### src/rtl/pipeline_pkg.sv
// Shared opcodes, control-group widths and field indices
// for the pipelined control path.
package pipeline_pkg;

  localparam int OP_RTYPE = 0;
  localparam int OP_LW    = 1;
  localparam int OP_SW    = 2;
  localparam int OP_BEQ   = 3;
  localparam int OP_JUMP  = 4;

  localparam int WB_W  = 2;
  localparam int MEM_W = 2;
  localparam int EX_W  = 4;

  localparam int WB_REGWRITE  = 1;
  localparam int WB_MEMTOREG  = 0;
  localparam int MEM_MEMREAD  = 1;
  localparam int MEM_MEMWRITE = 0;

  typedef struct packed {
    logic [WB_W-1:0]  wb;
    logic [MEM_W-1:0] mem;
    logic [EX_W-1:0]  ex;
  } ctrl_t;

  localparam ctrl_t CTRL_BUBBLE = '0;

endpackage

### src/rtl/pipelined_control_hazard.sv
// Combinational load-use hazard and branch/jump
// redirect detection for the ID stage.
module hazard_unit
  import pipeline_pkg::*;
#(
  parameter int OPCODE_W   = 6,
  parameter int REG_ADDR_W = 5,
  parameter bit HAZARD_EN  = 1'b1
) (
  input  logic [OPCODE_W-1:0]   i_op,
  input  logic [REG_ADDR_W-1:0] i_rs,
  input  logic [REG_ADDR_W-1:0] i_rt,
  input  logic                  i_reg_equal,
  input  logic                  i_ex_mem_read,
  input  logic [REG_ADDR_W-1:0] i_ex_rt,
  output logic                  o_hazard,
  output logic                  o_redirect
);

  logic w_rt_nz;
  logic w_match;
  logic w_is_beq;
  logic w_is_jump;

  assign w_rt_nz = (i_ex_rt != '0);
  assign w_match = (i_ex_rt == i_rs) ||
                   (i_ex_rt == i_rt);

  assign o_hazard = HAZARD_EN &&
                    i_ex_mem_read &&
                    w_rt_nz &&
                    w_match;

  assign w_is_beq  = (i_op == OPCODE_W'(OP_BEQ));
  assign w_is_jump = (i_op == OPCODE_W'(OP_JUMP));

  assign o_redirect = (w_is_beq && i_reg_equal) ||
                      w_is_jump;

endmodule

### src/rtl/pipelined_control.sv
// Pipelined control: decode, ID/EX, EX/MEM, MEM/WB
// control registers, stall/flush priority, sticky illegal flag.
module pipelined_control
  import pipeline_pkg::*;
#(
  parameter int OPCODE_W   = 6,
  parameter int REG_ADDR_W = 5,
  parameter bit HAZARD_EN  = 1'b1
) (
  input  logic                  clk,
  input  logic                  reset_n,
  input  logic [OPCODE_W-1:0]   opCode,
  input  logic [REG_ADDR_W-1:0] rsId,
  input  logic [REG_ADDR_W-1:0] rtId,
  input  logic                  registerEqual,
  input  logic                  stallIn,
  output logic [WB_W-1:0]       idExWb,
  output logic [MEM_W-1:0]      idExMem,
  output logic [EX_W-1:0]       idExCalc,
  output logic [REG_ADDR_W-1:0] idExRt,
  output logic [WB_W-1:0]       exMemWb,
  output logic [MEM_W-1:0]      exMemMem,
  output logic [WB_W-1:0]       memWbWb,
  output logic                  pcWrite,
  output logic                  ifIdWrite,
  output logic                  ifIdFlush,
  output logic                  branch,
  output logic                  illegalOp
);

  ctrl_t                 r_idex;
  logic [REG_ADDR_W-1:0] r_idex_rt;
  logic [WB_W-1:0]       r_exmem_wb;
  logic [MEM_W-1:0]      r_exmem_mem;
  logic [WB_W-1:0]       r_memwb_wb;
  logic                  r_illegal;

  ctrl_t w_dec;
  logic  w_illegal;
  logic  w_is_rtype;
  logic  w_is_lw;
  logic  w_is_sw;
  logic  w_is_beq;
  logic  w_is_jump;
  logic  w_hazard;
  logic  w_redirect;
  logic  w_advance;

  assign w_is_rtype = (opCode == OPCODE_W'(OP_RTYPE));
  assign w_is_lw    = (opCode == OPCODE_W'(OP_LW));
  assign w_is_sw    = (opCode == OPCODE_W'(OP_SW));
  assign w_is_beq   = (opCode == OPCODE_W'(OP_BEQ));
  assign w_is_jump  = (opCode == OPCODE_W'(OP_JUMP));

  // Undefined opcodes decode to a bubble, never X.
  always_comb begin
    w_dec     = CTRL_BUBBLE;
    w_illegal = 1'b0;
    unique case (1'b1)
      w_is_rtype: w_dec = '{wb: 2'b10, mem: 2'b00,
                            ex: 4'b1100};
      w_is_lw:    w_dec = '{wb: 2'b11, mem: 2'b10,
                            ex: 4'b0001};
      w_is_sw:    w_dec = '{wb: 2'b00, mem: 2'b01,
                            ex: 4'b0001};
      w_is_beq:   w_dec = CTRL_BUBBLE;
      w_is_jump:  w_dec = CTRL_BUBBLE;
      default:    w_illegal = 1'b1;
    endcase
  end

  hazard_unit #(
    .OPCODE_W   (OPCODE_W),
    .REG_ADDR_W (REG_ADDR_W),
    .HAZARD_EN  (HAZARD_EN)
  ) u_hazard (
    .i_op          (opCode),
    .i_rs          (rsId),
    .i_rt          (rtId),
    .i_reg_equal   (registerEqual),
    .i_ex_mem_read (r_idex.mem[MEM_MEMREAD]),
    .i_ex_rt       (r_idex_rt),
    .o_hazard      (w_hazard),
    .o_redirect    (w_redirect)
  );

  assign w_advance = reset_n && !stallIn && !w_hazard;

  assign pcWrite   = w_advance;
  assign ifIdWrite = w_advance;
  assign branch    = w_advance && w_redirect;
  assign ifIdFlush = w_advance && w_redirect;

  always_ff @(posedge clk or negedge reset_n) begin
    if (!reset_n) begin
      r_idex      <= CTRL_BUBBLE;
      r_idex_rt   <= '0;
      r_exmem_wb  <= '0;
      r_exmem_mem <= '0;
      r_memwb_wb  <= '0;
      r_illegal   <= 1'b0;
    end else if (!stallIn) begin
      r_exmem_wb  <= r_idex.wb;
      r_exmem_mem <= r_idex.mem;
      r_memwb_wb  <= r_exmem_wb;
      if (w_hazard) begin
        r_idex    <= CTRL_BUBBLE;
        r_idex_rt <= '0;
      end else begin
        r_idex    <= w_dec;
        r_idex_rt <= rtId;
        if (w_illegal) begin
          r_illegal <= 1'b1;
        end
      end
    end
  end

  assign idExWb    = r_idex.wb;
  assign idExMem   = r_idex.mem;
  assign idExCalc  = r_idex.ex;
  assign idExRt    = r_idex_rt;
  assign exMemWb   = r_exmem_wb;
  assign exMemMem  = r_exmem_mem;
  assign memWbWb   = r_memwb_wb;
  assign illegalOp = r_illegal;

endmodule
### config.mk
export PLATFORM = asap7
export DESIGN_NAME = pipelined_control
export DESIGN_NICKNAME = d
export VERILOG_FILES = /design/src/rtl/pipeline_pkg.sv /design/src/rtl/pipelined_control_hazard.sv /design/src/rtl/pipelined_control.sv
export SDC_FILE = /design/constraint.sdc
export NUM_CORES = 1
export LEC_CHECK = 0
export BUFFER_PORTS_ARGS = -buffer_cell BUFx2_ASAP7_75t_R
export CAP_MARGIN = 5
export CORE_MARGIN = 2.5
export CORE_UTILIZATION = 25
export CORNER = BC
export DETAILED_ROUTE_END_ITERATION = 10
export HOLD_SLACK_MARGIN = 15.0
export PLACE_DENSITY = 0.46
export SYNTH_ARGS = -nofsm -noshare
export SYNTH_HDL_FRONTEND = slang
export SYNTH_SLANG_ARGS = --single-unit
### constraint.sdc
# times in ps, capacitances in fF
create_clock -name clk -period 459 [get_ports clk]
set_input_delay 22.95 -clock clk [delete_from_list [all_inputs] [get_ports clk]]
set_output_delay 22.95 -clock clk [all_outputs]
set_load 1 [all_outputs]
==> run_results.csv, run 1 <==
group,metric,value,unit
worst_setup_path,endpoint_kind,"primary output",
placement,dpl_cell_area,18.6,um^2
routing,drtIter0Drc,29,
cts,htree_levels,1,
routing,remaining_drc_errors,0,
routing,drt_wl_total,382,um
run_status,outcome,"finished clean",
sta,relSlewSlack,0.796,
worst_setup_path,crit_chain,"XNOR2x2 > OR5x1 > AO221x2 > AND5x1 > BUFx2",
routing,firstDrtPassIters,3,
layout,drive_gt1_frac,0.491,
power,p_per_area,5840,mW/mm^2
layout,final_area,19.6,um^2
floorplanning,die-width,12.5,um
floorplanning,row_count,27,
routing,drtAntennaViolNets,0,
layout,multi_input_area,6.27,um^2
layout,fill_cells,288,
grt,globalRouteTotalUtil,0.0304,
grt,top_usage_layer,"M3",
grt,grt_pass1_wl,575,um
sta,post-route-min-period,250,ps
cts,cts_root_buf,"BUFx2",
cts,numCtsBuffers,3,
routing,viasPerCell,5.26,
sta,tightestPinTransition,65.4,ps
sta,rsz0062_at_grt,"false",
layout,final_common_cell,"BUFx2",
cts,cts_sinks,16,
layout,final_cell_mix,"53 x BUFx2, 21 x INVx1, 16 x DFFASRHQNx1, 16 x TIEHIx1, 10 x XNOR2x2",
grt,grt_util_m4,0.0179,
cts,clk_latency,32,ps
floorplanning,core,54.3,um^2
cts,cts_resized,0,
sta,finalHoldViolCount,0,
worst_setup_path,slowest_delay,54,ps
power,p_leak,9.55,nW
cts,cts_setup_buffers,0,
logic_synthesis,yosys_warnings,1,
routing,avgRoutedWirePerCell,1.76,um
placement,globalplace.congestion,0.492,
layout,n_antenna_cell,0,
logic_synthesis,synth_area,14.1,um^2
layout,utilization,0.361,
logic_synthesis,ys_ff_latch,16,
worst_setup_path,critPathKind,"reg -> out",
placement,io_buffers,42,
power,power.total,0.115,mW
grt,grt_use_m2,0.0516,
routing,vias,1142,
sta,final.setup.tns,0,ps
job,cap_violations,0,
sta,finalWorstSetupSlack,209,ps
floorplanning,dieArea,157,um^2
layout,syn2layout_area_growth,38.7,%
sta,setup_viol,0,
grt,grt_max_degree,24,
logic_synthesis,synthCells,104,
cts,cts.clk_slew.worst_paths,22,ps
worst_setup_path,arrival,227,ps
worst_setup_path,start_kind,"flop",
sta,drv_slew,0,
sta,finalClockSkew,1.57,ps
sta,fmax,4000,MHz
layout,final_cells,217,
worst_setup_path,cp_max_fo,13,
floorplanning,initial_utilization,0.260,
layout,final_nets,184,
floorplanning,die_h,12.5,um
cts,cts_tree,"done",
logic_synthesis,syn_avg_cell_area,0.136,um^2
sta,hold_slack,20.4,ps
layout,register_area,6.07,um^2
worst_setup_path,cpMaxStageDelayCell,"DFFASRHQNx1",
floorplanning,io_pins,44,
placement,pre_cts_ws,248,ps
placement,dp_cells,205,
worst_hold_path,hold_class,"in -> reg",
logic_synthesis,yosysSeqAreaShare,0.429,
cts,clk_path_buf_depth,2,
power,ir_worst_vdd,896,uV
grt,grt_pass1_vias,1124,
grt,grt_use_m3,0.0561,
grt,grt-ovfl-total,0,
worst_setup_path,crit_required,436,ps
placement,dpl.hpwl,307,um
sta,post-route-period-util,0.545,
logic_synthesis,synth_cell_type_count,22,
cells by family (layout without fill, tap and decap cells):
group,count (synthesis),after routing,share of synthesized area
simple gates,25,25,0.164
compound gates,19,19,0.155
xor+xnor,11,11,0.125
buf+inv,31,75,0.122
flops,16,16,0.429
other cells,2,17,0.00619
path summary, 6_finish.rpt:
kind	from	slack [ps]	cells past startpoint	endpoint
worst max-delay path	idExRt[3]	209	5	ifIdFlush
worst min-delay path	opCode[1]	20	3	idExWb[1]
worst max register to register	idExRt[3]	278	4	idExCalc[0]
worst min register to register	illegalOp	46	2	illegalOp
max in group asynchronous	reset_n	424	3	idExRt[4]
min in group asynchronous	reset_n	21	3	memWbWb[1]
state kept, by name, summed over array words and instances, names as in the netlist:
| name | count |
|---|---|
| illegalOp | 1 |
| idExMem | 1 |
| idExCalc | 2 |
| idExRt | 5 |
| memWbWb | 2 |
| exMemWb | 2 |
| exMemMem | 1 |
| idExWb | 2 |
cell type report:
cell class	count	area share
sequential	16	0.309
clock buffer	4	0.0201
tie	17	0.0379
tap	54	0.0803
inverter	21	0.0468
multi-input combinational	55	0.320
timing repair buffer	50	0.186
where the power goes:
part,internal (mW),switching [mW]
Clock,0.0186,0.0173
Combinational,0.0200,0.0142
Sequential,0.0411,0.00328
Total,0.0797,0.0348
cell usage after synthesis, drive strengths merged:
cell,number,area share
AND2,7,0.043
AND3,2,0.012
AND4,2,0.015
AND5,1,0.0082
AO21,2,0.012
AO22,5,0.046
AO221,1,0.011
AO32,5,0.041
BUF,10,0.057
DFFASRHQN,16,0.43
INV,21,0.065
NAND2,5,0.031
NOR2,4,0.025
OA21,6,0.043
OR3,2,0.012
OR5,2,0.016
TIEHI,1,0.0031
TIELO,1,0.0031
XNOR2,10,0.11
XOR2,1,0.011
timing repair:
| item | 4_1_cts | 5_1_grt |
|---|---|---|
| setup endpoints to repair | 0 | 0 |
| hold endpoints to repair | 20 | 2 |
| hold buffers | 6 | 2 |
critical path, delay by kind of cell, from the launching register on:
family,cells,cell delay [ps]
DFF,1,54
xor gates and xnor gates,1,29
and+or+nand+nor,2,55
buffers and inverters,1,16
AOI/OAI and AO/OA,1,38
per-layer routing:
layer	vias up	wire length (um)
M6	0	0
M3	73	166
M5	0	46
M2	605	123
M1	432	-
M7	-	0
M4	32	46
No activity file was read; power rests on OpenSTA's default activity.
==> inputs of run 2 (changes only) <==
--- a/config.mk
+++ b/config.mk
@@ -12,7 +12,7 @@
 export CORNER = BC
 export DETAILED_ROUTE_END_ITERATION = 10
 export HOLD_SLACK_MARGIN = 15.0
-export PLACE_DENSITY = 0.46
+export PLACE_DENSITY = 0.47
 export SYNTH_ARGS = -nofsm -noshare
 export SYNTH_HDL_FRONTEND = slang
 export SYNTH_SLANG_ARGS = --single-unit
==> constraint.sdc (replaced) <==
# times in ps, capacitances in fF
create_clock -name clk -period 220 [get_ports clk]
set_input_delay 11 -clock clk [delete_from_list [all_inputs] [get_ports clk]]
set_output_delay 11 -clock clk [all_outputs]
set_load 1 [all_outputs]
==> run 2 against run 1 <==
The run now ends with negative setup slack unresolved. Utilization is 2.8 points higher. Cell count up 8.3%. Via count is 3.6% higher. Register-to-register slack worse by 270 ps. Wire length rose by 6.8%. Die area is the same. Highest routed layer unchanged.
==> run_results.csv, run 2 (synthesized netlist as in run 1, its figures left out) <==
group,metric,value,unit
cts,cts_sinks,16,
grt,grt_pass1_wl,636,um
routing,drtAntennaViolNets,0,
sta,finalWorstSetupSlack,-5.26,ps
placement,dpl.hpwl,309,um
sta,fmax,4440,MHz
sta,finalHoldViolCount,0,
floorplanning,initial_utilization,0.260,
run_status,outcome,"complete, but fails checks",
floorplanning,io_pins,44,
cts,clk_latency,32,ps
worst_setup_path,cp_max_fo,6,
sta,finalClockSkew,2.40,ps
placement,io_buffers,42,
worst_setup_path,slowest_delay,53,ps
power,ir_worst_vdd,1890,uV
layout,largest_register_ffs,5,
routing,wl_m2,138,um
run_status,violations,"negative setup slack",
sta,setup_viol,4,
grt,globalRouteTotalUtil,0.0327,
worst_setup_path,endpoint_kind,"primary output",
worst_setup_path,arrival,214,ps
cts,cts_tree,"done",
cts,cts_root_buf,"BUFx2",
cts,numCtsBuffers,3,
cts,htree_levels,1,
layout,final_cells,235,
routing,firstDrtPassIters,3,
sta,drv_slew,0,
floorplanning,dieArea,157,um^2
worst_hold_path,hold_class,"in -> reg",
layout,n_antenna_cell,0,
floorplanning,die_h,12.5,um
layout,final_nets,203,
cts,clk_path_buf_depth,2,
grt,grt-ovfl-total,0,
job,cap_violations,0,
routing,drt_wl_total,408,um
sta,post-route-min-period,225,ps
sta,tightestPinTransition,65.9,ps
routing,m4_length,45,um
sta,post-route-period-util,1.02,
placement,globalplace.congestion,0.491,
power,p_leak,10.8,nW
routing,viasPerCell,5.03,
worst_setup_path,critPathKind,"reg -> out",
grt,grt_max_degree,24,
floorplanning,core,54.3,um^2
worst_setup_path,crit_required,209,ps
routing,remaining_drc_errors,0,
worst_setup_path,start_kind,"flop",
floorplanning,row_count,27,
worst_setup_path,cpMaxStageDelayCell,"DFFASRHQNx1",
layout,syn2layout_area_growth,49.4,%
worst_setup_path,crit_chain,"XNOR2x2 > OR5x1 > AO221x2 > AND5x2 > BUFx3",
placement,dpl_cell_area,18.6,um^2
routing,avgRoutedWirePerCell,1.74,um
layout,final_area,21.1,um^2
placement,dp_cells,205,
routing,drtIter0Drc,18,
cts,cts.clk_slew.worst_paths,20,ps
grt,grt_pass1_vias,1252,
sta,rsz0062_at_grt,"true",
routing,wl_m3,187,um
sta,relSlewSlack,0.794,
layout,drive_gt1_frac,0.547,
power,p_per_area,10600,mW/mm^2
layout,final_common_cell,"BUFx2",
routing,vias,1183,
placement,pre_cts_ws,19.9,ps
layout,final_cell_mix,"63 x BUFx2, 21 x INVx1, 16 x DFFASRHQNx1, 16 x TIEHIx1, 10 x XNOR2x2",
floorplanning,die-width,12.5,um
run 2: changes by cell type in the layout (fill, tap and decap cells not counted), sizes merged:
| cell | delta |
|---|---|
| BUF | +18 |
run 2: final cells by class:
cell class | instances | area (um^2)
inverters | 21 | 0.919
tie cells | 17 | 0.744
repair buffers | 69 | 5.16
clock buffers | 3 | 0.219
well taps | 54 | 1.57
multi-input cells | 55 | 6.44
flip-flops and latches | 16 | 6.07
fillers | 291 | 33.2
run 2: through the flow:
stage	hold WS, ps	power [mW]	TNS, ps	util
after floorplan	-5.90	0.139	0	-
after global placement	19.5	0.164	0	0.343
after detailed placement	19.2	0.164	0	0.343
after CTS	21.3	0.227	-36.5	0.382
after global routing	23.3	0.234	-37.8	0.389
final	21.7	0.225	-18.3	0.389
run 2: worst paths after layout:
kind | start | endpoint | slack [ps] | cells past startpoint
min in group asynchronous | reset_n | memWbWb[0] | 22 | 4
hold reg to reg | idExCalc[0] | idExCalc[0] | 47 | 2
max in group asynchronous | reset_n | idExRt[0] | 182 | 4
setup / recovery | idExRt[1] | branch | -5 | 5
hold / removal | opCode[4] | idExCalc[0] | 22 | 4
setup reg to reg | idExRt[0] | idExRt[4] | 10 | 7
run 2: layer usage:
metal | vias to the layer above | track usage | share of wire
M7 | - | 0 | 0
M6 | 0 | 0 | 0
M5 | 0 | 0.0188 | 0.088
M4 | 31 | 0.0194 | 0.11
M3 | 61 | 0.0648 | 0.46
M2 | 622 | 0.0574 | 0.34
M1 | 469 | - | -
run 2: critical path: cells and delay by family (launching register included):
kind	cells	cell delay, ps
and+or+nand+nor	2	52
AOI/OAI and AO/OA	1	33
DFF	1	53
buffers and inverters	1	13
xor gates and xnor gates	1	28
run 2: power by group:
part / switching, mW / internal (mW) / leakage [nW]
Clock: 0.0339 / 0.0186 / 0.130
Combinational: 0.0318 / 0.0480 / 8.93
Sequential: 0.00677 / 0.0858 / 1.79
run 2: repair_timing:
action                     in CTS  in global routing
pin swaps                       1                  5
gates resized for setup         2                  3
setup endpoints to repair       4                  4
hold endpoints to repair       31                  0
hold buffers                   22                  0
setup buffers                   3                  2
